### src/rtl/like_alu_pkg.sv
// Shared constants for the like_alu slice: default width and the 2-bit opcode map.
package like_alu_pkg;

  localparam int WIDTH_DEF = 5;

  typedef enum logic [1:0] {
    OP_ADD = 2'b00,
    OP_SUB = 2'b01,
    OP_AND = 2'b10,
    OP_OR  = 2'b11
  } op_e;

  // ADD and SUB both go through the adder; they are the only carry producers.
  function automatic logic op_uses_adder(input logic [1:0] sel);
    return (sel == OP_ADD) || (sel == OP_SUB);
  endfunction

endpackage

### src/rtl/like_alu_adder.sv
// WIDTH-bit ripple-carry adder with carry-in and carry-out; shared by ADD and SUB.
module like_alu_adder #(
  parameter int WIDTH = like_alu_pkg::WIDTH_DEF
) (
  input  logic [WIDTH-1:0] a,
  input  logic [WIDTH-1:0] b,
  input  logic             ci,
  output logic [WIDTH-1:0] s,
  output logic             co
);

  logic c;

  // Carry walks from bit 0 upward, one full-adder cell per bit.
  always_comb begin
    s = '0;
    c = ci;
    for (int i = 0; i < WIDTH; i++) begin
      s[i] = a[i] ^ b[i] ^ c;
      c    = (a[i] & b[i]) | (c & (a[i] ^ b[i]));
    end
    co = c;
  end

endmodule

### src/rtl/like_alu.sv
// Registered 4-op ALU (ADD/SUB/AND/OR), one-cycle latency.
// Define LIKE_ALU_FLAGS_EN to add registered carry/no-borrow and zero flag ports.
module like_alu
  import like_alu_pkg::*;
#(
  parameter int WIDTH = WIDTH_DEF
) (
  input  logic             clk,
  input  logic             rst_n,
  input  logic [WIDTH-1:0] inp_A,
  input  logic [WIDTH-1:0] inp_B,
  input  logic [1:0]       select,
`ifdef LIKE_ALU_FLAGS_EN
  output logic             carry,
  output logic             zero,
`endif
  output logic [WIDTH-1:0] out
);

  logic             is_sub;
  logic [WIDTH-1:0] add_b;
  logic [WIDTH-1:0] add_s;
  logic             add_co;
  logic [WIDTH-1:0] res;

  // SUB is A + ~B + 1, so the adder's carry-out reads as "no borrow".
  assign is_sub = (select == OP_SUB);
  assign add_b  = is_sub ? ~inp_B : inp_B;

  like_alu_adder #(.WIDTH(WIDTH)) u_adder (
    .a  (inp_A),
    .b  (add_b),
    .ci (is_sub),
    .s  (add_s),
    .co (add_co)
  );

  always_comb begin
    res = '0;
    unique case (select)
      OP_ADD,
      OP_SUB: res = add_s;
      OP_AND: res = inp_A & inp_B;
      OP_OR:  res = inp_A | inp_B;
      default: res = '0;
    endcase
  end

  always_ff @(posedge clk or negedge rst_n) begin
    if (!rst_n) out <= '0;
    else        out <= res;
  end

`ifdef LIKE_ALU_FLAGS_EN
  logic carry_nxt;
  logic zero_nxt;

  assign carry_nxt = op_uses_adder(select) & add_co;
  assign zero_nxt  = ~|res;

  // Flags clear on reset even though out is then zero.
  always_ff @(posedge clk or negedge rst_n) begin
    if (!rst_n) begin
      carry <= 1'b0;
      zero  <= 1'b0;
    end else begin
      carry <= carry_nxt;
      zero  <= zero_nxt;
    end
  end
`else
  logic unused_co;
  assign unused_co = add_co;
`endif

endmodule

### config.mk
export PLATFORM = ihp-sg13g2
export DESIGN_NAME = like_alu
export DESIGN_NICKNAME = d
export VERILOG_FILES = /design/src/rtl/like_alu_pkg.sv /design/src/rtl/like_alu_adder.sv /design/src/rtl/like_alu.sv
export SDC_FILE = /design/constraint.sdc
export NUM_CORES = 1
export LEC_CHECK = 0
export ABC_AREA = 1
export ABC_CLOCK_PERIOD_IN_PS = 2150
export BUFFER_PORTS_ARGS = -buffer_cell sg13g2_buf_2
export CORE_AREA = 20 20 83 86
export CTS_BUF_LIST = sg13g2_buf_4 sg13g2_buf_8 sg13g2_buf_16
export DETAILED_ROUTE_END_ITERATION = 10
export DIE_AREA = 0 0 103 106
export GPL_TIMING_DRIVEN = 0
export PLACE_DENSITY = 0.49
export SYNTH_ARGS = -nofsm -noshare
export SYNTH_HDL_FRONTEND = slang
export SYNTH_SLANG_ARGS = --single-unit
### constraint.sdc
create_clock -name clk -period 2.15 [get_ports clk]
set_clock_uncertainty 0.15 [all_clocks]
set_input_delay 0 -clock clk [delete_from_list [all_inputs] [get_ports clk]]
set_output_delay 0 -clock clk [all_outputs]
set_load 0.1 [all_outputs]
==> qor.yml, run 1 <==
status: "finished, final reports clean"
timing.critical_path.from_type: "primary input"
synth_top_area_frac: 0.315
slowest_cell_on_crit_path: "dlygate4sd3_1"
highest_net_fanout_along_the_worst_path: 8
worstSetupStartpoint: "select[1]"
p_total_mw: 0.350
filler_instances: 264
final_max_slew_viol_count: 0
design.final.nets: 114
cell_type_with_the_largest_total_area_after_synthesis: "dfrbpq_1"
area_growth_pct: 57.6
report.final.hold_viol_count: 0
synthDistinctLibCells: 16
cts_tree: "built"
register_ranked_first_by_flip_flop_count: "out"
grtUsageTotal: 0.0243
grt_start_max_net_pins: 9
largest_registers: "out (5)"
largest_reg_flops: 5
synth-seq-area-share: 0.315
critical_path.top_delay_family: "buffers and inverters"
floorplan.rows: 16
finalSetupViolations: 0
worstHoldEndpoint: "out[4]$_DFF_PN0_"
crit_path_end_kind: "flop"
count_of_synthesis_stage_warnings_from_yosys: 1
worst-setup-path-type: "in -> reg"
vias: 482
n_tap_cell: 0
most_instantiated_flip_flop_cell_in_the_synthesis_netlist: "dfrbpq_1"
critical_path.max_stage_delay_ps: 380
drv_fanout: 0
critical_path.cell_chain: "buf_2 -> inv_8 -> buf_1 -> nand2_2 -> o21ai_1 -> a21oi_2 -> o21ai_1 -> a21oi_1 -> nand3b_1 -> dlygate4sd3_1"
postCtsResizedCells: 0
final_layout_size_suffix_gt1_frac: 0.273
critPathRequiredTime_ps: 2040
final.min_clock_period_ps: 1500
cts.htree.levels: 1
main_combinational_cell_family_by_area_after_synthesis: "simple AND/OR/NAND/NOR gates"
initial_core_util: 0.206
drv.max_cap_violation_count: 0
cts_made_buffers: 3
hold_start: "select[1]"
area_of_the_die_um2: 10900
synth_xor_area_frac: 0.112
whs_path_cells: 5
sequential_cell_area_um2: 245
synth-simple-area-share: 0.305
hold_path.class: "in -> reg"
dpl.cell_count: 81
clockRootBuffer: "buf_4"
i_o_buffers: 18
power.static_leakage_nw: 166
vdd_drop_max_uv: 560
cts_num_sinks: 5
synth_area_um2: 778
vias_per_cell: 4.87
grt_pass1_wl_mm: 2.94
detail_route.wl_per_cell_um: 17.7
postLayoutSetupSlackWorst_ps: 648
post_synth.cell_area_avg_um2: 12.6
dpl.hpwl_mm: 1.46
multi_input_area_um2: 472
drtIter0Drc: 6
synthMuxAreaShare: 0
syn_nets: 76
io_pins: 19
routed_wirelength_mm: 1.75
design.core.area_um2: 3770
transition_at_the_pin_with_the_smallest_max_transition_slack_ps: 220
netlist_top_cells_area: "dfrbpq_1 (31%), xnor2_1 (11%), o21ai_1 (9.3%)"
drtPass1Iterations: 2
crit_path_frequent_cell: "o21ai_1"
netlist_top_cells_count: "inv_1 (8), nand2_1 (8), o21ai_1 (8)"
maxSlewHeadroom: 0.912
cts-root-to-sink-buffers: 2
powerDensity_nw_per_um2: 286
number_of_antenna_violations_at_the_first_check_in_global_routing: 0
yosys_register_bits: 5
compound_gate_fraction_of_synth_area: 0.189
rsz0062_at_grt: "no"
maxClockFrequency_ghz: 0.666
finish.utilization: 0.325
detail_route.drc_violations: 0
syn-instance-count: 62
ant_nets: 0
fp.dieH_um: 106
timing.critical_path.buf_inv: 4
first_global_vias: 523
clk_pin_slew_ps: 30
totalNegativeSetupSlack_ps: 0
chipWidth_um: 103
preCtsSetupSlack_ps: 638
antennaDiodeCount: 0
worstPathArrival_ps: 1390
post-route-period-util: 0.699
gpl.final_weighted_congestion: 0.507
layout.cells.non_filler: 99
grt-ovfl-total: 0
[cell type report]
| type | instances | share of cell area |
|---|---|---|
| Inverter | 9 | 0.0503 |
| Sequential cell | 5 | 0.200 |
| Clock inverter | 1 | 0.00444 |
| Timing Repair Buffer | 33 | 0.325 |
| Clock buffer | 3 | 0.0355 |
| Multi-Input combinational cell | 48 | 0.385 |
[power breakdown]
group | internal, mW | switching [mW]
Clock | 0.0521 | 0.0245
Sequential | 0.139 | 0.00156
Combinational | 0.0528 | 0.0801
[per-layer routing]
| layer | vias to the layer above | wire, um | GRT usage |
|---|---|---|---|
| Metal4 | 0 | 8 | 0 |
| Metal5 | - | 0 | 0 |
| Metal2 | 199 | 930 | 0.0598 |
| Metal1 | 281 | - | - |
| Metal3 | 2 | 808 | 0.0402 |
[repair_timing]
item	in CTS	in global routing
setup buffers	0	0
hold buffers	14	0
endpoints found under the hold margin	10	0
[worst max path at each step]
stage	endpoint	slack, ps	cells after the start
final	out[2]$_DFF_PN0_	650	10
after global placement	out[4]$_DFF_PN0_	850	11
after CTS	out[2]$_DFF_PN0_	620	10
after floorplan	out[4]$_DFF_PN0_	1120	10
after detailed placement	out[4]$_DFF_PN0_	640	12
after global routing	out[2]$_DFF_PN0_	480	12
[through the flow]
stage / area, um2 / hold slack (ps)
after detailed placement: 949 / 68.3
final: 1230 / 5.86
after global placement: 942 / 63.3
after CTS: 1230 / 6.40
after floorplan: 778 / -68.9
after global routing: 1230 / 8.46
[kinds of logic (layout without fill, tap and decap cells)]
logic type,Yosys count,after routing
compound gates,15,15
xor+xnor,6,6
buf+inv,9,46
flops,5,5
simple gates,27,27
[cell usage in the layout, fill, tap and decap left out]
cell / count
nor2b_1: 5
nand2_1: 8
nand3b_1: 1
nand3_1: 3
buf_2: 18
inv_1: 9
a21oi_2: 1
dlygate4sd3_1: 14
dfrbpq_1: 5
a22oi_1: 3
nand2b_1: 2
buf_4: 3
inv_8: 1
o21ai_1: 8
xnor2_1: 6
nand2b_2: 1
buf_1: 1
nand2_2: 3
a21oi_1: 3
nor2_1: 4
No activity file was read; power rests on OpenSTA's default activity.
==> run 2, diff against run 1 <==
--- a/config.mk
+++ b/config.mk
@@ -6,7 +6,7 @@
 export NUM_CORES = 1
 export LEC_CHECK = 0
 export ABC_AREA = 1
-export ABC_CLOCK_PERIOD_IN_PS = 2150
+export ABC_CLOCK_PERIOD_IN_PS = 1400
 export BUFFER_PORTS_ARGS = -buffer_cell sg13g2_buf_2
 export CORE_AREA = 20 20 83 86
 export CTS_BUF_LIST = sg13g2_buf_4 sg13g2_buf_8 sg13g2_buf_16
==> constraint.sdc (replaced) <==
create_clock -name clk -period 1.4 [get_ports clk]
set_clock_uncertainty 0.15 [all_clocks]
set_input_delay 0 -clock clk [delete_from_list [all_inputs] [get_ports clk]]
set_output_delay 0 -clock clk [all_outputs]
set_load 0.1 [all_outputs]
==> run 2 against run 1 <==
Net effect: final cell count up 3.0%; die area unchanged; highest routed layer unchanged; count of clock-buffer cells in the layout unchanged; global-route usage about the same; critical endpoint is now out[4]$_DFF_PN0_; wire length up 2.1%; flip-flop and latch count unchanged; largest power group unchanged; critical path depth unchanged; via count up 1.2%.
==> qor.yml, run 2 (synthesis results as in run 1) <==
post-route-period-util: 0.923
vdd_drop_max_uv: 643  # +15%
finalSetupViolations: 0  # unchanged
largest_registers: "out (5)"
first_global_vias: 516  # -1.3%
transition_at_the_pin_with_the_smallest_max_transition_slack_ps: 220  # +0.000477 ps
largest_reg_flops: 5  # unchanged
design.final.nets: 117  # +2.6%
gpl.final_weighted_congestion: 0.507  # unchanged
grt_pass1_wl_mm: 2.87  # -2.2%
area_growth_pct: 62.7
cts_num_sinks: 5  # unchanged
grt_start_max_net_pins: 9  # unchanged
register_ranked_first_by_flip_flop_count: "out"
worstPathArrival_ps: 1180  # -210 ps
drv_fanout: 0  # unchanged
drtIter0Drc: 14  # +8
grtUsageTotal: 0.0240  # -0.000289
powerDensity_nw_per_um2: 423  # +48%
drv.max_cap_violation_count: 0  # unchanged
critPathRequiredTime_ps: 1290  # -750 ps
status: "finished, final reports clean"
grt-ovfl-total: 0  # unchanged
n_tap_cell: 0  # unchanged
clockRootBuffer: "buf_4"
totalNegativeSetupSlack_ps: 0  # unchanged
layout.cells.non_filler: 102  # +3.0%
fin_worst_hold_slack_ps: 2.42  # -3.44 ps
antennaDiodeCount: 0  # unchanged
final_layout_size_suffix_gt1_frac: 0.294  # +0.0214
vias_per_cell: 4.78  # -1.7%
cts.htree.levels: 1  # unchanged
area_of_the_die_um2: 10900  # unchanged
mostFrequentLayoutCell: "buf_2"
floorplan.rows: 16  # unchanged
dpl.hpwl_mm: 1.46  # unchanged
crit_path_end_kind: "flop"
power.static_leakage_nw: 163  # -1.4%
initial_core_util: 0.206  # unchanged
chipWidth_um: 103  # unchanged
crit_path_end: "out[4]$_DFF_PN0_"
maxSlewHeadroom: 0.912  # about the same
routed_wirelength_mm: 1.79  # +2.1%
clk_pin_slew_ps: 30  # about the same
timing.critical_path.from_type: "primary input"
dpl.cell_count: 81  # unchanged
p_total_mw: 0.536  # +53%
detail_route.wl_per_cell_um: 17.5  # -0.89%
report.final.hold_viol_count: 0  # unchanged
worstSetupStartpoint: "inp_B[0]"
cts-root-to-sink-buffers: 2  # unchanged
rsz0062_at_grt: "no"
design.core.area_um2: 3770  # unchanged
hold_path.class: "in -> reg"
detail_route.drc_violations: 0  # unchanged
finish.utilization: 0.336  # +0.0106
drtPass1Iterations: 4  # +2
cts_tree: "built"
most-common-layout-cells: "buf_2 (19), dlygate4sd3_1 (15), inv_1 (9)"
final.min_clock_period_ps: 1290
highest_net_fanout_along_the_worst_path: 3  # -5
vias: 488  # +1.2%
io_pins: 19  # unchanged
final_max_slew_viol_count: 0  # unchanged
maxClockFrequency_ghz: 0.774
number_of_antenna_violations_at_the_first_check_in_global_routing: 0  # unchanged
filler_instances: 267  # +1.1%
fp.dieH_um: 106  # unchanged
i_o_buffers: 18  # unchanged
ant_nets: 0  # unchanged
worst-setup-path-type: "in -> reg"
cts_made_buffers: 3  # unchanged
==> run 2: cell count changes in the layout (fill, tap and decap cells not counted), sizes merged <==
| cell | before | now |
|---|---|---|
| dlygate4sd3 | 14 | 15 |
| buf | 22 | 24 |
==> run 2: cell type report <==
type,instances,area (um2),share of cell area
Clock buffer,3,43.5,0.0344
Inverter,9,61.7,0.0487
Sequential cell,5,245,0.193
Multi-Input combinational cell,48,479,0.378
Clock inverter,1,5.44,0.00430
Timing Repair Buffer,36,432,0.341
==> run 2: worst min path at each step <==
| stage | start | end | slack (ps) | cells after the start |
|---|---|---|---|---|
| 2_1_floorplan | select[1] | out[1]$_DFF_PN0_ | -70 | 1 |
| 3_3_place_gp | rst_n | out[1]$_DFF_PN0_ | 60 | 1 |
| 3_5_place_dp | rst_n | out[2]$_DFF_PN0_ | 70 | 1 |
| 4_1_cts | select[1] | out[4]$_DFF_PN0_ | 2 | 5 |
| 5_1_grt | select[1] | out[4]$_DFF_PN0_ | 7 | 5 |
| 6_report | select[1] | out[4]$_DFF_PN0_ | 2 | 5 |
==> run 2: per-stage QoR <==
stage	area [um2]	setup WS, ps
floorplan	778	374
global placement	942	105
detailed placement	949	-112
CTS	1240	53.3
global route	1270	0.714
finish	1270	108
==> run 2: what timing repair did <==
item / in CTS / in global routing
hold buffers: 15 / 0
hold endpoints to repair: 10 / 0
setup endpoints to repair: 0 / 1
setup buffers: 0 / 2
gates resized for setup: 0 / 3
==> run 2: worst max-delay path, cell delays in order <==
cell and delay (ps):
dlygate4sd3_1 360, buf_2 80, o21ai_1 170, a21oi_2 120
o21ai_1 160, nand2_2 100, nand2_2 40, nand2b_2 40
nor2b_1 70, nor2b_1 50
==> run 2: per-layer routing <==
| layer | part of all wire | wire (um) | vias up | global-route usage |
|---|---|---|---|---|
| Metal1 | - | - | 287 | - |
| Metal2 | 0.54 | 963 | 199 | 0.0589 |
| Metal3 | 0.46 | 817 | 2 | 0.0398 |
| Metal4 | 0.0028 | 5 | 0 | 0 |
| Metal5 | 0 | 0 | - | 0 |
==> run 2: power breakdown <==
| group | internal, mW | switching (mW) |
|---|---|---|
| Combinational | 0.0781 | 0.124 |
| Clock | 0.0800 | 0.0376 |
| Sequential | 0.213 | 0.00239 |
| Total | 0.371 | 0.164 |
==> run 3, diff against run 2 <==
--- a/config.mk
+++ b/config.mk
@@ -13,7 +13,8 @@
 export DETAILED_ROUTE_END_ITERATION = 10
 export DIE_AREA = 0 0 103 106
 export GPL_TIMING_DRIVEN = 0
-export PLACE_DENSITY = 0.49
+export PLACE_DENSITY = 0.54
 export SYNTH_ARGS = -nofsm -noshare
 export SYNTH_HDL_FRONTEND = slang
+export SYNTH_HIERARCHICAL = 1
 export SYNTH_SLANG_ARGS = --single-unit
==> run 3 against run 2 <==
Net effect: wire length increased by 10%; combinational power increased by 27%; highest routed layer is now Metal3; fmax decreased by 0.91%; count of clock-buffer cells in the layout unchanged; total power increased by 11%; critical path type unchanged.
==> qor.yml, run 3 <==
most-common-layout-cells: "nand2_1 (22), buf_2 (16), dlygate4sd3_1 (15)"
slowest_cell_on_crit_path: "dlygate4sd3_1"
synth_area_um2: 934  # +20%
finalSetupViolations: 0  # unchanged
worstHoldEndpoint: "out[0]$_DFF_PN0_"
clk_pin_slew_ps: 30  # about the same
cts.htree.levels: 1  # unchanged
critical_path.max_stage_delay_ps: 360  # about the same
hold_path.class: "in -> reg"
grt_pass1_wl_mm: 3.13  # +9.1%
syn_nets: 90  # +18%
chipWidth_um: 103  # unchanged
area_growth_pct: 54.0
final_max_slew_viol_count: 0  # unchanged
route.metal3.wl_um: 757  # -7.3%
grt_start_max_net_pins: 8  # -1
register_ranked_first_by_flip_flop_count: "out"
post_synth.cell_area_avg_um2: 12.3  # -2.1%
final_layout_size_suffix_gt1_frac: 0.254  # -0.0399
count_of_synthesis_stage_warnings_from_yosys: 4  # +3
critical_path.top_delay_family: "simple AND/OR/NAND/NOR gates"
grtUsageTotal: 0.0264  # +0.00241
critical_path.cell_chain: "dlygate4sd3_1 -> buf_2 -> xnor2_1 -> xor2_1 -> nand2_2 -> nand2_2 -> nand2_2 -> nand3_1 -> nand2_1 -> nand2_1 -> nor2b_1 -> nand2_1"
route.metal4.wl_um: 0  # -100%
transition_at_the_pin_with_the_smallest_max_transition_slack_ps: 215  # -5.26 ps
first_global_vias: 554  # +7.4%
mostFrequentLayoutCell: "nand2_1"
detail_route.drc_violations: 0  # unchanged
final_design_area_no_fill_um2: 1440  # +14%
design.final.nets: 133  # +14%
detail_route.wl_per_cell_um: 16.6  # -4.9%
design.core.area_um2: 3770  # unchanged
dpl.hpwl_mm: 1.53  # +5.0%
antennaDiodeCount: 0  # unchanged
worst-setup-path-type: "in -> reg"
crit_path_end_kind: "flop"
drv_fanout: 0  # unchanged
vias: 521  # +6.8%
power.static_leakage_nw: 154  # -5.9%
initial_core_util: 0.248  # +0.0413
p_total_mw: 0.595  # +11%
wl_metal2_mm: 1.21  # +25%
fin_worst_hold_slack_ps: 2.53  # +0.109 ps
drtPass1Iterations: 4  # unchanged
hold_start: "select[0]"
cts_tree: "built"
drtIter0Drc: 18  # +4
area_of_the_die_um2: 10900  # unchanged
critPathRequiredTime_ps: 1290  # about the same
cts-root-to-sink-buffers: 2  # unchanged
cts_num_sinks: 5  # unchanged
vias_per_cell: 4.42  # -7.7%
powerDensity_nw_per_um2: 414  # -2.3%
cts_made_buffers: 3  # unchanged
status: "finished, final reports clean"
layout.cells.non_filler: 118  # +16%
number_of_antenna_violations_at_the_first_check_in_global_routing: 0  # unchanged
grt-ovfl-total: 0  # unchanged
gpl.final_weighted_congestion: 0.488  # -3.8%
dpl.cell_count: 94  # +16%
io_pins: 19  # unchanged
ant_nets: 0  # unchanged
vdd_drop_max_uv: 888  # +38%
totalNegativeSetupSlack_ps: 0  # unchanged
post-route-period-util: 0.931  # +0.00845
routed_wirelength_mm: 1.96  # +10%
whs_path_cells: 5  # unchanged
dpl-instance-area_um2: 1100  # +16%
worstPathArrival_ps: 1200  # +20 ps
timing.critical_path.from_type: "primary input"
n_tap_cell: 0  # unchanged
floorplan.rows: 16  # unchanged
i_o_buffers: 18  # unchanged
final.min_clock_period_ps: 1300  # +11.8 ps
largest_reg_flops: 5  # unchanged
drv.max_cap_violation_count: 0  # unchanged
critical_path_cell_count: 12  # +2
syn-instance-count: 76  # +23%
maxClockFrequency_ghz: 0.767  # -0.91%
maxSlewHeadroom: 0.914  # +0.00210
timing.critical_path.buf_inv: 2  # unchanged
largest_registers: "out (5)"
report.final.hold_viol_count: 0  # unchanged
fp.dieH_um: 106  # unchanged
clockRootBuffer: "buf_4"
rsz0062_at_grt: "no"
highest_net_fanout_along_the_worst_path: 2  # -1
## run 3: changes by cell type in the layout (fill, tap and decap cells not counted), sizes merged, moves of 2 or more
cell,change
a21oi,-4
a22oi,-3
nor2b,+6
nand2b,+7
nand2,+18
nand3,-2
inv,-4
nor2,-3
xor2,+7
o21ai,-7
## run 3: layout make-up
class	instances	area, um2
Multi-Input combinational cell	66	644
Clock inverter	1	5.44
Clock buffer	3	43.5
Timing Repair Buffer	38	455
Inverter	5	45.4
Fill cell	260	2340
Sequential cell	5	245
## run 3: what timing repair did
item,CTS,global route
hold endpoints to repair,10,0
endpoints found under the setup margin,0,1
gates resized for setup,0,2
setup buffers,0,5
hold buffers,16,0
## run 3: worst max-delay path by stage
stage                     startpoint                to
after floorplan            select[1]  out[4]$_DFF_PN0_
after global placement     select[1]  out[4]$_DFF_PN0_
after detailed placement   select[1]  out[4]$_DFF_PN0_
after CTS                  select[1]  out[4]$_DFF_PN0_
after global routing        inp_B[2]  out[4]$_DFF_PN0_
final                       inp_B[2]  out[4]$_DFF_PN0_
## run 3: tightest hold or removal path, stage by stage
cell     delay (ps)
buf_2            70
nand2_2          60
nor2b_1          40
nor2b_1          50
nand2_1          40
## run 3: power by group
| group | internal (mW) | switching, mW |
|---|---|---|
| registers | 0.220 | 0.00271 |
| logic | 0.102 | 0.154 |
| clock network | 0.0800 | 0.0366 |
| total | 0.402 | 0.193 |
## run 3: through the flow
step | setup slack [ps] | utilization
after global placement | -75.5 | 0.291
after detailed placement | -113 | 0.291
after CTS | 49.7 | 0.373
after floorplan | 218 | -
final | 96.4 | 0.381
after global routing | 3.97 | 0.381
## run 3: metal layers
layer / vias up / GRT usage / part of all wire
Metal4: 0 / 0 / 0
Metal2: 206 / 0.0754 / 0.61
Metal3: 0 / 0.0362 / 0.39
Metal5: - / 0 / 0
Metal1: 315 / - / -
